File: config.mk
export PLATFORM = ihp-sg13g2
export DESIGN_NAME = wb_port_arbiter
export DESIGN_NICKNAME = d
export VERILOG_FILES = /design/src/rtl/wb_pkg.sv /design/src/rtl/wb_ld_queue.sv /design/src/rtl/wb_port_arbiter.sv
export SDC_FILE = /design/constraint.sdc
export NUM_CORES = 1
export LEC_CHECK = 0
export ABC_CLOCK_PERIOD_IN_PS = 2350
export BUFFER_PORTS_ARGS = -buffer_cell sg13g2_buf_2
export CORE_ASPECT_RATIO = 0.75
export CORE_MARGIN = 24
export CORE_UTILIZATION = 57
export DETAILED_ROUTE_END_ITERATION = 6
export PLACE_DENSITY_LB_ADDON = 0.1
export SLEW_MARGIN = 20
export SYNTH_ARGS = -nofsm -noshare
export SYNTH_HDL_FRONTEND = slang
export SYNTH_SLANG_ARGS = --single-unit
File: constraint.sdc
create_clock -name clk -period 2.35 [get_ports clk]
set_input_delay 0.235 -clock clk [delete_from_list [all_inputs] [get_ports clk]]
set_output_delay 0.235 -clock clk [all_outputs]
set_load 0.1 [all_outputs]
File: src/rtl/wb_pkg.sv
`default_nettype none
// ============================================================================
// Module      : wb_pkg
// Description : Shared load-type encodings, widths, entry type and helper
//               functions for the write-back arbiter.
// Revision    : 1.0 - initial release
// ============================================================================
package wb_pkg;

    localparam int REG_AW = 5;
    localparam int DATA_W = 32;

    localparam logic [2:0] LD_LW  = 3'd0;
    localparam logic [2:0] LD_LH  = 3'd1;
    localparam logic [2:0] LD_LHU = 3'd2;
    localparam logic [2:0] LD_LB  = 3'd3;
    localparam logic [2:0] LD_LBU = 3'd4;

    typedef struct packed {
        logic [REG_AW-1:0] waddr;
        logic [2:0]        ltype;
        logic [1:0]        off;
    } ld_entry_t;

    // Big-endian lane select: byte 0 lives in rdata[31:24].
    function automatic logic [DATA_W-1:0] ld_extract(
        input logic [2:0]        ltype,
        input logic [1:0]        off,
        input logic [DATA_W-1:0] rdata
    );
        logic [7:0]  b;
        logic [15:0] h;
        logic [DATA_W-1:0] res;
        case (off)
            2'd0:    b = rdata[31:24];
            2'd1:    b = rdata[23:16];
            2'd2:    b = rdata[15:8];
            default: b = rdata[7:0];
        endcase
        h = off[1] ? rdata[15:0] : rdata[31:16];
        case (ltype)
            LD_LH:   res = {{16{h[15]}}, h};
            LD_LHU:  res = {16'h0000, h};
            LD_LB:   res = {{24{b[7]}}, b};
            LD_LBU:  res = {24'h000000, b};
            default: res = rdata;
        endcase
        return res;
    endfunction

    function automatic logic addr_hit(
        input logic [REG_AW-1:0] chk,
        input logic [REG_AW-1:0] addr
    );
        return (chk != '0) && (chk == addr);
    endfunction

    function automatic logic hit3(
        input logic [REG_AW-1:0] a,
        input logic [REG_AW-1:0] b,
        input logic [REG_AW-1:0] d,
        input logic [REG_AW-1:0] addr
    );
        return addr_hit(a, addr) | addr_hit(b, addr) | addr_hit(d, addr);
    endfunction

endpackage
`default_nettype wire

File: src/rtl/wb_ld_queue.sv
`default_nettype none
// ============================================================================
// Module      : wb_ld_queue
// Description : In-order outstanding-load FIFO with per-slot address/valid
//               taps for hazard comparison.
// Revision    : 1.0 - initial release
// ============================================================================
module wb_ld_queue
    import wb_pkg::*;
#(
    parameter int QDEPTH = 4
) (
    input  logic                     clk,
    input  logic                     rst,
    input  logic                     i_push,
    input  ld_entry_t                i_entry,
    input  logic                     i_pop,
    output ld_entry_t                o_head,
    output logic                     o_full,
    output logic                     o_empty,
    output logic [QDEPTH*REG_AW-1:0] o_addrs,
    output logic [QDEPTH-1:0]        o_vld
);

    localparam int PW = $clog2(QDEPTH);

    logic [PW:0]  r_wr;
    logic [PW:0]  r_rd;
    logic [PW:0]  w_cnt;
    ld_entry_t    r_mem [QDEPTH];

    always_ff @(posedge clk or posedge rst) begin
        if (rst) begin
            r_wr <= '0;
            r_rd <= '0;
        end else begin
            if (i_push) r_wr <= r_wr + 1'b1;
            if (i_pop)  r_rd <= r_rd + 1'b1;
        end
    end

    always_ff @(posedge clk) begin
        if (i_push) r_mem[r_wr[PW-1:0]] <= i_entry;
    end

    assign o_empty = (r_wr == r_rd);
    assign o_full  = (r_wr[PW] != r_rd[PW]) && (r_wr[PW-1:0] == r_rd[PW-1:0]);
    assign o_head  = r_mem[r_rd[PW-1:0]];
    assign w_cnt   = r_wr - r_rd;

    // A slot is live when its distance from the read pointer is below occupancy.
    generate
        for (genvar i = 0; i < QDEPTH; i++) begin : g_slot
            logic [PW-1:0] w_rel;
            assign w_rel                     = PW'(i) - r_rd[PW-1:0];
            assign o_vld[i]                  = ({1'b0, w_rel} < w_cnt);
            assign o_addrs[i*REG_AW +: REG_AW] = r_mem[i].waddr;
        end
    endgenerate

endmodule
`default_nettype wire

File: src/rtl/wb_port_arbiter.sv
`default_nettype none
// ============================================================================
// Module      : wb_port_arbiter
// Description : Merges ALU results and in-order load returns onto the single
//               register-file write port and flags decode hazards.
// Revision    : 1.0 - initial release
// ============================================================================
module wb_port_arbiter
    import wb_pkg::*;
#(
    parameter int QDEPTH = 4
) (
    input  logic              clk,
    input  logic              rst,
    input  logic              alu_valid,
    input  logic [REG_AW-1:0] alu_waddr,
    input  logic [DATA_W-1:0] alu_wdata,
    output logic              alu_ready,
    input  logic              ld_issue,
    input  logic [REG_AW-1:0] ld_waddr,
    input  logic [2:0]        ld_type,
    input  logic [1:0]        ld_off,
    output logic              ld_ready,
    input  logic              mem_rvalid,
    input  logic [DATA_W-1:0] mem_rdata,
    input  logic [REG_AW-1:0] chk_a,
    input  logic [REG_AW-1:0] chk_b,
    input  logic [REG_AW-1:0] chk_d,
    output logic              stall,
    output logic              reg_we,
    output logic [REG_AW-1:0] reg_W_addr,
    output logic [DATA_W-1:0] wdata,
    output logic              proto_err
);

    logic                     w_qfull;
    logic                     w_qempty;
    logic                     w_push;
    logic                     w_pop;
    ld_entry_t                w_entry;
    ld_entry_t                w_head;
    logic [QDEPTH*REG_AW-1:0] w_addrs;
    logic [QDEPTH-1:0]        w_vld;

    logic                     r_hold_valid;
    logic [REG_AW-1:0]        r_hold_addr;
    logic [DATA_W-1:0]        r_hold_data;
    logic                     r_we;
    logic [REG_AW-1:0]        r_waddr;
    logic [DATA_W-1:0]        r_wdata;
    logic                     r_perr;

    logic                     w_alu_acc;
    logic                     w_win_valid;
    logic [REG_AW-1:0]        w_win_addr;
    logic [DATA_W-1:0]        w_win_data;
    logic                     w_hold_set;
    logic                     w_hold_clr;
    logic                     w_perr_set;
    logic                     w_stall;

    // A pop frees a slot in the same cycle, so a push is taken even when full.
    assign w_pop   = mem_rvalid && !w_qempty;
    assign w_push  = ld_issue && (!w_qfull || w_pop);
    assign w_entry = '{waddr: ld_waddr, ltype: ld_type, off: ld_off};

    wb_ld_queue #(
        .QDEPTH (QDEPTH)
    ) u_ld_queue (
        .clk     (clk),
        .rst     (rst),
        .i_push  (w_push),
        .i_entry (w_entry),
        .i_pop   (w_pop),
        .o_head  (w_head),
        .o_full  (w_qfull),
        .o_empty (w_qempty),
        .o_addrs (w_addrs),
        .o_vld   (w_vld)
    );

    assign alu_ready  = !r_hold_valid;
    assign ld_ready   = !w_qfull;
    assign w_alu_acc  = alu_valid && !r_hold_valid;
    assign w_perr_set = (ld_issue && w_qfull && !w_pop) || (mem_rvalid && w_qempty);

    always_comb begin
        w_win_valid = 1'b0;
        w_win_addr  = '0;
        w_win_data  = '0;
        w_hold_set  = 1'b0;
        w_hold_clr  = 1'b0;
        if (w_pop) begin
            w_win_valid = 1'b1;
            w_win_addr  = w_head.waddr;
            w_win_data  = ld_extract(w_head.ltype, w_head.off, mem_rdata);
            w_hold_set  = w_alu_acc;
        end else if (r_hold_valid) begin
            w_win_valid = 1'b1;
            w_win_addr  = r_hold_addr;
            w_win_data  = r_hold_data;
            w_hold_clr  = 1'b1;
        end else if (w_alu_acc) begin
            w_win_valid = 1'b1;
            w_win_addr  = alu_waddr;
            w_win_data  = alu_wdata;
        end
    end

    always_ff @(posedge clk or posedge rst) begin
        if (rst) begin
            r_hold_valid <= 1'b0;
            r_hold_addr  <= '0;
            r_hold_data  <= '0;
            r_we         <= 1'b0;
            r_waddr      <= '0;
            r_wdata      <= '0;
            r_perr       <= 1'b0;
        end else begin
            if (w_hold_set) begin
                r_hold_valid <= 1'b1;
                r_hold_addr  <= alu_waddr;
                r_hold_data  <= alu_wdata;
            end else if (w_hold_clr) begin
                r_hold_valid <= 1'b0;
            end
            r_we    <= w_win_valid && (w_win_addr != '0);
            r_waddr <= w_win_addr;
            r_wdata <= w_win_data;
            if (w_perr_set) r_perr <= 1'b1;
        end
    end

    always_comb begin
        w_stall = 1'b0;
        for (int i = 0; i < QDEPTH; i++) begin
            if (w_vld[i] && hit3(chk_a, chk_b, chk_d, w_addrs[i*REG_AW +: REG_AW]))
                w_stall = 1'b1;
        end
        if (r_hold_valid && hit3(chk_a, chk_b, chk_d, r_hold_addr)) w_stall = 1'b1;
        if (r_we && hit3(chk_a, chk_b, chk_d, r_waddr))             w_stall = 1'b1;
    end

    assign stall      = w_stall;
    assign reg_we     = r_we;
    assign reg_W_addr = r_waddr;
    assign wdata      = r_wdata;
    assign proto_err  = r_perr;

endmodule
`default_nettype wire
==> flow_summary.ini, run 1 <==
[sta]
finClkSkew_ps = 8.799
fin_tns_setup_ps = 0
timing.final.hold_violations = 0
grt_setup_unrepaired = false
tightest_slew_ps = 464.1
post-route-period-util_pct = 92.08
slew_headroom_pct = 81.49
drv_fanout = 1
max_freq_ghz = 0.4621
final-max-slew-violation-count = 0
finalSetupViolCount = 0
min_period_ps = 2164
layout_setup_ws_ps = 186.1

[route]
metal3_length_um = 14550
total_number_of_vias = 5932
drt_first_pass_iters = 4
routed-wl-metal4_um = 944
post_dr_wirelength_cell_um = 34.50
ant_nets = 0
drtIter0Drc = 349
drc = 0
wl_metal2_um = 15300
routed_wl_um = 30810
routed_vias_inst = 6.643

[global_routing]
grt.overflow.total = 0
largest_net_degree_at_the_start_of_global_routing = 17
initial_antenna_violation_count = 0
first_global_vias = 6183
grt.total_usage_pct = 10.45
grt_pass1_wl_um = 46370

[clocking]
clkTransAtPathRegs_ps = 20
clkSinkCount = 123
post_cts.repair.setup_buffers = 0
cts_made_buffers = 49
cts-root-to-sink-buffers = 3
clock_tree.htree_level_count = 5
cts_tree = built
worstSkewPairLatency_ps = 370
postCtsResizedCells = 0
cts_hold_buffers = 0
clock_tree.root_cell = sg13g2_buf_8

[die]
placement_rows = 33
pin_count = 141
dieHeight_um = 177.9
tap_cells = 0
floorplan.core_area_um2 = 21560
design.die.area_um2 = 39370
start_util_pct = 59.53
die_x_um = 221.3

[synth]
yosys_warnings = 1
synth-compound-area-share_pct = 5.885
sequential_element_share_of_the_synthesized_area_pct = 46.97
synth_xor_area_share_pct = 11.43
post_synth_mux_area_share_pct = 16.57
main_combinational_cell_family_by_area_after_synthesis = multiplexers
netlist_instances = 687
synthDistinctLibCells = 33
synthesized_area_divided_by_synthesized_cell_count_um2 = 18.68
mappedNetlistArea_um2 = 12830
yosys_register_bits = 123
simple_logic_cell_fraction_of_the_synthesized_area_pct = 13.43
dominantRegCellSynth = sg13g2_dfrbpq_1

[worst_setup_path]
r2r-start = u_ld_queue.r_rd[0]$_DFFE_PP0P_
rrSetupSlack_ps = 380
worst_r2r_endpoint = u_ld_queue.r_mem[3][9]$_DFFE_PP_
critPathLaunchType = register
cp_max_fo = 8
cp.arrival_ps = 1930
worst_ep_required_time_ps = 2120
end_kind = primary output
worst-setup-path-type = register to primary output
timing.reg2reg.worst_path_depth = 8

[placed_design]
globalplace.congestion = 0.5724
pre_cts_slack_ps = 395.2
dpl_cell_area_um2 = 14100
buffer_ports.inserted = 140
detailedPlacementHpwl_um = 24060

[layout]
postLayoutCellArea_um2 = 15640
area.growth.synth_to_final_pct = 21.86
post_route_cells_drive_above_1_share_pct = 21.95
diodes = 0
final_nets = 989

[power]
power_leakage_nw = 498.0
power.density_cell_area_nw_per_um2 = 806.4
vdd.ir_drop.worst_mv = 21.28

[worst_hold_path]
holdPathStages = 3
hp-start = mem_rdata[20]
hold_class = input port to register
sink_of_the_worst_hold_path = wdata[20]$_DFF_PP0_

[flow_run]
drv_cap = 0

[run_status]
status = complete, but fails checks
violations = max-fanout violations
[cell usage after synthesis (all sizes together), types with 15 or more instances]
cell,number,area share [%]
nand4,32,2.7
dfrbpq,123,47
xnor2,45,5.1
o21ai,18,1.3
nand3,38,2.7
nand2,55,3.1
nand2b,15,1.1
buf,78,5.1
nor3,22,1.6
xor2,56,6.3
a22oi,41,3.5
mux2,94,13
[worst max path at each step]
stage                                               from                          endpoint  slack, ps  depth (start not counted)
after floorplan           u_ld_queue.r_wr[2]$_DFFE_PP0P_  u_ld_queue.r_mem[3][6]$_DFFE_PP_        160                          7
after global placement    u_ld_queue.r_rd[0]$_DFFE_PP0P_                wdata[5]$_DFF_PP0_        480                          8
after detailed placement  u_ld_queue.r_rd[0]$_DFFE_PP0P_  u_ld_queue.r_mem[3][9]$_DFFE_PP_        400                          8
after CTS                 u_ld_queue.r_rd[0]$_DFFE_PP0P_                             stall         80                          9
after global routing      u_ld_queue.r_rd[0]$_DFFE_PP0P_                             stall         60                          9
final                     u_ld_queue.r_rd[0]$_DFFE_PP0P_                             stall        190                          9
[registers in the layout (all words and copies together), names as in the netlist]
signal,flops
proto_err,1
r_hold_addr,5
r_hold_data,32
r_hold_valid,1
reg_W_addr,5
reg_we,1
u_ld_queue.r_mem,40
u_ld_queue.r_rd,3
u_ld_queue.r_wr,3
wdata,32
[kinds of logic after synthesis]
| logic type | after synthesis |
|---|---|
| AO/OA/AOI/OAI | 73 |
| XOR/XNOR | 101 |
| buffers and inverters | 91 |
| flip-flops | 123 |
| multiplexers | 105 |
| other | 1 |
| AND/OR/NAND/NOR | 193 |
[cell type report]
type                       count  area [um2]
clock inverter                 5       27.22
fill                         925        5919
inverter                      13       72.58
clock buffer                  49        1504
tie                           40       290.3
multi-input combinational    472        6073
timing repair buffer         191        1644
sequential                   123        6026
[power by group]
group	total (W)	switching (W)	internal [W]
Clock	0.00282	0.000804	0.00202
Sequential	0.00491	0.000616	0.00429
Combinational	0.00488	0.00292	0.00196
Total	0.0126	0.00434	0.00827
[layer usage]
layer   GRT usage (%)  part of all wire [%]  up-vias
Metal5              0                 0.049        -
Metal4              0                   3.1        4
Metal3          17.62                    47      191
Metal2          24.93                    50     2854
Metal1              -                     -     2883
[placed cells by master (no fill, tap or decap), drive strengths merged, types with 3 or more instances in the layout]
cell type  synthesis  routed
nand3             38      38
a21oi             10      10
nor2b              6       6
nand2b            15      15
o21ai             18      18
nor3              22      22
xnor2             45      45
inv               13      18
buf               78     240
mux4              11      11
nor4               5       5
xor2              56      56
a22oi             41      41
dfrbpq           123     123
nor2              11      11
a221oi             3       3
and2               3       3
nand2             55      55
nand4             32      32
mux2              94      94
tiehi              1      40
or2                3       3
[critical path, cell delays in order, from the launching register on]
cell	delay, ps
sg13g2_dfrbpq_1	340
sg13g2_buf_1	210
sg13g2_buf_2	210
sg13g2_o21ai_1	90
sg13g2_a21o_1	130
sg13g2_o21ai_1	50
sg13g2_a21oi_1	100
sg13g2_a22oi_1	100
sg13g2_nand4_1	110
sg13g2_buf_2	230
[per-stage QoR]
stage | instances | hold WS [ps] | util, % | total power, W
3_5_place_dp | 839 | 302.4 | 65.43 | 0.009721
2_1_floorplan | 726 | 281.6 | - | 0.008687
6_report | 893 | 75.23 | 72.54 | 0.01261
5_1_grt | 893 | 40.99 | 72.54 | 0.01315
4_1_cts | 893 | 46.06 | 72.53 | 0.01257
3_3_place_gp | 839 | 294.4 | 65.43 | 0.009549
Note: power is estimated with default switching activity, not from simulation.
==> run 2: changes to the inputs <==
--- a/config.mk
+++ b/config.mk
@@ -11,7 +11,7 @@
 export CORE_MARGIN = 24
 export CORE_UTILIZATION = 57
 export DETAILED_ROUTE_END_ITERATION = 6
-export PLACE_DENSITY_LB_ADDON = 0.1
+export PLACE_DENSITY_LB_ADDON = 0.15
 export SLEW_MARGIN = 20
 export SYNTH_ARGS = -nofsm -noshare
 export SYNTH_HDL_FRONTEND = slang
==> flow_summary.ini, run 2 (synthesis gave the netlist of run 1 again) <==
[worst_setup_path]
end_kind = primary output
cp_max_fo = 8
critical_path.max_stage_delay_ps = 290
cells_along_the_critical_path = buf_1 > buf_1 > or3_2 > o21ai_1 > a21oi_1 > a22oi_1 > nand4_1 > buf_2
worst_ep_required_time_ps = 2120
crit_slowest_cell = sg13g2_dfrbpq_1
cp.arrival_ps = 1790
worst-setup-path-type = register to primary output
library_cell_appearing_most_often_on_the_critical_path = sg13g2_buf_1
cp_top_family = buffers and inverters
critPathBufInv = 3
critPathLaunchType = register

[die]
start_util_pct = 59.53
dieHeight_um = 177.9
design.die.area_um2 = 39370
pin_count = 141
floorplan.core_area_um2 = 21560
tap_cells = 0
die_x_um = 221.3
placement_rows = 33

[flow_run]
drv_cap = 0

[power]
power.density_cell_area_nw_per_um2 = 802.9
power_leakage_nw = 499.6
vdd.ir_drop.worst_mv = 17.73

[run_status]
violations = max-fanout violations
status = complete, but fails checks

[global_routing]
largest_net_degree_at_the_start_of_global_routing = 17
first_global_vias = 6107
grt.overflow.total = 0
grt.total_usage_pct = 10.14
initial_antenna_violation_count = 0
grt_pass1_wl_um = 45050

[clocking]
postCtsResizedCells = 0
worstSkewPairLatency_ps = 360
post_cts.repair.setup_buffers = 0
clock_tree.root_cell = sg13g2_buf_8
clkTransAtPathRegs_ps = 20
cts_made_buffers = 49
cts_hold_buffers = 0
clock_tree.htree_level_count = 5
clkSinkCount = 123
cts_tree = built
cts-root-to-sink-buffers = 3

[sta]
max_freq_ghz = 0.4946
grt_setup_unrepaired = false
slew_headroom_pct = 76.94
final-max-slew-violation-count = 0
drv_fanout = 1
timing.final.hold_violations = 0
finalSetupViolCount = 0
fin_tns_setup_ps = 0
min_period_ps = 2022
post-route-period-util_pct = 86.03
tightest_slew_ps = 578.1
finClkSkew_ps = 5.942

[layout]
postLayoutCoreUtil_pct = 72.72
area.growth.synth_to_final_pct = 22.16
final_nets = 992
diodes = 0
post_route_cells_drive_above_1_share_pct = 22.21
largest_register_ff_count = 40
n_fill_cell = 902
layout_common_cells = sg13g2_buf_2, sg13g2_dfrbpq_1, sg13g2_mux2_1
leading_cell_type_in_the_layout_fill_and_taps_excluded = sg13g2_buf_2

[route]
total_number_of_vias = 5808
drt_first_pass_iters = 4
drtIter0Drc = 469
post_dr_wirelength_cell_um = 33.59
ant_nets = 0
routed_vias_inst = 6.482
routed_wl_um = 30100
drc = 0

[worst_hold_path]
hold_class = input port to register

[placed_design]
globalplace.congestion = 0.5749
detailedPlacementHpwl_um = 23470
buffer_ports.inserted = 140
run 2: changes by cell type in the layout (fill, tap and decap cells not counted), sizes merged:
cell  previous run  this run
buf            240       243
run 2: worst paths after layout:
check | from | to | slack (ps) | cells past startpoint
max in group asynchronous | rst | r_hold_data[13]$_DFFE_PP0P_ | 1530 | 5
worst min-delay path | alu_wdata[1] | r_hold_data[1]$_DFFE_PP0P_ | 70 | 2
worst max-delay path | u_ld_queue.r_rd[1]$_DFFE_PP0P_ | stall | 330 | 8
worst min register to register | u_ld_queue.r_rd[2]$_DFFE_PP0P_ | u_ld_queue.r_rd[2]$_DFFE_PP0P_ | 320 | 1
min in group asynchronous | rst | r_hold_data[18]$_DFFE_PP0P_ | 190 | 2
worst max register to register | u_ld_queue.r_wr[2]$_DFFE_PP0P_ | u_ld_queue.r_mem[3][9]$_DFFE_PP_ | 450 | 7
run 2: metal layers:
metal,routed length (um),GRT usage (%),part of all wire [%],up-vias
Metal1,-,-,-,2875
Metal2,14760,23.93,49,2722
Metal3,14020,16.97,47,206
Metal4,1305,0.4085,4.3,5
Metal5,22,0,0.073,-
run 2: final cells by class:
class / count / area [um2] / share of cell area, %
Clock buffer: 49 / 1504 / 9.596
Clock inverter: 5 / 27.22 / 0.1736
Inverter: 13 / 72.58 / 0.4630
Multi-Input combinational cell: 472 / 6073 / 38.74
Sequential cell: 123 / 6026 / 38.44
Tie cell: 40 / 290.3 / 1.852
Timing Repair Buffer: 194 / 1682 / 10.73
run 2: metrics by stage:
stage / hold WS (ps) / instance area (um2) / cells / setup slack (ps) / power (W)
after floorplan: 281.6 / 13110 / 726 / 155.7 / 0.008687
after global placement: 295.8 / 14140 / 842 / 521.4 / 0.009592
after detailed placement: 307.9 / 14140 / 842 / 476.9 / 0.009693
after CTS: 56.10 / 15670 / 896 / 314.9 / 0.01255
after global routing: 46.84 / 15670 / 896 / 201.0 / 0.01312
final: 74.37 / 15670 / 896 / 328.2 / 0.01259
run 2: worst register-to-register path, stage by stage (launching register included):
cell and delay, ps:
sg13g2_dfrbpq_1 220, sg13g2_xor2_1 270, sg13g2_nand3_1 230, sg13g2_o21ai_1 330, sg13g2_inv_2 80, sg13g2_nand3_1 170, sg13g2_buf_1 250, sg13g2_mux2_2 220
run 2: power breakdown:
part           internal [W]  switching, W  total (W)
logic               0.00197       0.00287    0.00484
clock network       0.00202      0.000801    0.00282
registers           0.00429      0.000629    0.00492
total               0.00828       0.00430     0.0126
==> run 3: changes to the inputs <==
--- a/config.mk
+++ b/config.mk
@@ -11,6 +11,7 @@
 export CORE_MARGIN = 24
 export CORE_UTILIZATION = 57
 export DETAILED_ROUTE_END_ITERATION = 6
+export MAX_ROUTING_LAYER = Metal4
 export PLACE_DENSITY_LB_ADDON = 0.15
 export SLEW_MARGIN = 20
 export SYNTH_ARGS = -nofsm -noshare
==> flow_summary.ini, run 3 (synthesis gave the netlist of run 1 again) <==
[run_status]
status = complete, but fails checks
violations = max-fanout violations

[power]
power_leakage_nw = 499.6
power.density_cell_area_nw_per_um2 = 803.4
vdd.ir_drop.worst_mv = 17.76

[global_routing]
first_global_vias = 6159
largest_net_degree_at_the_start_of_global_routing = 17
grt.total_usage_pct = 14.07
grt.overflow.total = 0
grt_pass1_wl_um = 45120
initial_antenna_violation_count = 0

[route]
ant_nets = 0
drc = 0
total_number_of_vias = 5833
post_dr_wirelength_cell_um = 33.64
routed-wl-metal4_um = 1381
routed_wl_um = 30140
drtIter0Drc = 463
metal3_length_um = 14130
wl_metal2_um = 14630
routed_vias_inst = 6.510
drt_first_pass_iters = 4

[sta]
drv_fanout = 1
finClkSkew_ps = 9.293
timing.final.hold_violations = 0
min_period_ps = 2011
post-route-period-util_pct = 85.56
grt_setup_unrepaired = false
slew_headroom_pct = 76.56
finalSetupViolCount = 0
fin_tns_setup_ps = 0
final-max-slew-violation-count = 0
tightest_slew_ps = 587.8
max_freq_ghz = 0.4973

[flow_run]
drv_cap = 0

[worst_setup_path]
critPathLaunchType = register
timing.reg2reg.worst_path_depth = 7
cp_max_fo = 8
rrSetupSlack_ps = 430
worst_r2r_endpoint = u_ld_queue.r_mem[3][9]$_DFFE_PP_
r2r-start = u_ld_queue.r_wr[2]$_DFFE_PP0P_
end_kind = primary output
worst_ep_required_time_ps = 2120
worst-setup-path-type = register to primary output
cp.arrival_ps = 1780

[placed_design]
detailedPlacementHpwl_um = 23470
buffer_ports.inserted = 140
globalplace.congestion = 0.7095
number_of_placed_instances_with_taps_included = 842

[die]
die_x_um = 221.3
pin_count = 141
dieHeight_um = 177.9
placement_rows = 33
floorplan.core_area_um2 = 21560
tap_cells = 0
start_util_pct = 59.53
design.die.area_um2 = 39370

[layout]
n_fill_cell = 902
diodes = 0
leading_cell_type_in_the_layout_fill_and_taps_excluded = sg13g2_buf_2
post_route_cells_drive_above_1_share_pct = 22.21
area.growth.synth_to_final_pct = 22.16
largest_register_ff_count = 40
final_nets = 992
layout_common_cells = sg13g2_buf_2, sg13g2_dfrbpq_1, sg13g2_mux2_1
instances_no_fill = 896

[worst_hold_path]
hold_class = input port to register
sink_of_the_worst_hold_path = r_hold_data[1]$_DFFE_PP0P_
holdPathStages = 2
hp-start = alu_wdata[1]

[clocking]
postCtsResizedCells = 0
post_cts.repair.setup_buffers = 0
clock_tree.root_cell = sg13g2_buf_8
worstSkewPairLatency_ps = 370
cts_hold_buffers = 0
cts-root-to-sink-buffers = 3
cts_tree = built
cts_made_buffers = 49
clkTransAtPathRegs_ps = 20
clkSinkCount = 123
clock_tree.htree_level_count = 5
==> run 3: cell counts in the layout (fill, tap and decap cells not counted) <==
Identical to the previous run, type by type.
==> run 3: layer usage <==
metal | GRT usage, % | part of all wire (%) | vias up
Metal5 | - | 0 | -
Metal4 | 0.4085 | 4.6 | 0
Metal3 | 16.94 | 47 | 213
Metal2 | 24.01 | 49 | 2740
Metal1 | - | - | 2880
==> run 3: cell type report <==
cell class                      instances  area, um2  area share [%]
Multi-Input combinational cell        472       6073           38.74
Timing Repair Buffer                  194       1682           10.73
Clock inverter                          5      27.22          0.1736
Inverter                               13      72.58          0.4630
Sequential cell                       123       6026           38.44
Tie cell                               40      290.3           1.852
Clock buffer                           49       1504           9.596
==> run 3: worst max path at each step <==
stage,from,endpoint,slack [ps]
after global placement,u_ld_queue.r_wr[2]$_DFFE_PP0P_,u_ld_queue.r_mem[3][9]$_DFFE_PP_,520
after CTS,u_ld_queue.r_rd[1]$_DFFE_PP0P_,stall,310
after global routing,u_ld_queue.r_rd[1]$_DFFE_PP0P_,stall,200
final,u_ld_queue.r_rd[1]$_DFFE_PP0P_,stall,340
after floorplan,u_ld_queue.r_wr[2]$_DFFE_PP0P_,u_ld_queue.r_mem[3][6]$_DFFE_PP_,160
after detailed placement,u_ld_queue.r_wr[2]$_DFFE_PP0P_,u_ld_queue.r_mem[3][9]$_DFFE_PP_,480
==> run 3: critical path, stage by stage, from the launching register on <==
cell and delay (ps):
sg13g2_dfrbpq_1 290, sg13g2_buf_1 170, sg13g2_buf_1 180, sg13g2_or3_2 210, sg13g2_o21ai_1 50, sg13g2_a21oi_1 90, sg13g2_a22oi_1 90, sg13g2_nand4_1 100
sg13g2_buf_2 220
==> run 3: per-stage QoR <==
| stage | hold slack [ps] | setup slack, ps | utilization (%) | cell area (um2) | total power [W] |
|---|---|---|---|---|---|
| 3_5_place_dp | 307.9 | 476.9 | 65.61 | 14140 | 0.009693 |
| 2_1_floorplan | 281.6 | 155.7 | - | 13110 | 0.008687 |
| 3_3_place_gp | 295.8 | 521.4 | 65.61 | 14140 | 0.009592 |
| 4_1_cts | 56.10 | 314.9 | 72.72 | 15670 | 0.01255 |
| 5_1_grt | 45.00 | 201.8 | 72.72 | 15670 | 0.01312 |
| 6_report | 72.11 | 339.3 | 72.72 | 15670 | 0.01259 |
==> run 3: where the power goes <==
part	total, W	internal [W]	switching (W)
Combinational	0.00485	0.00197	0.00288
Sequential	0.00492	0.00429	0.000624
Clock	0.00283	0.00202	0.000807
Total	0.0126	0.00828	0.00431
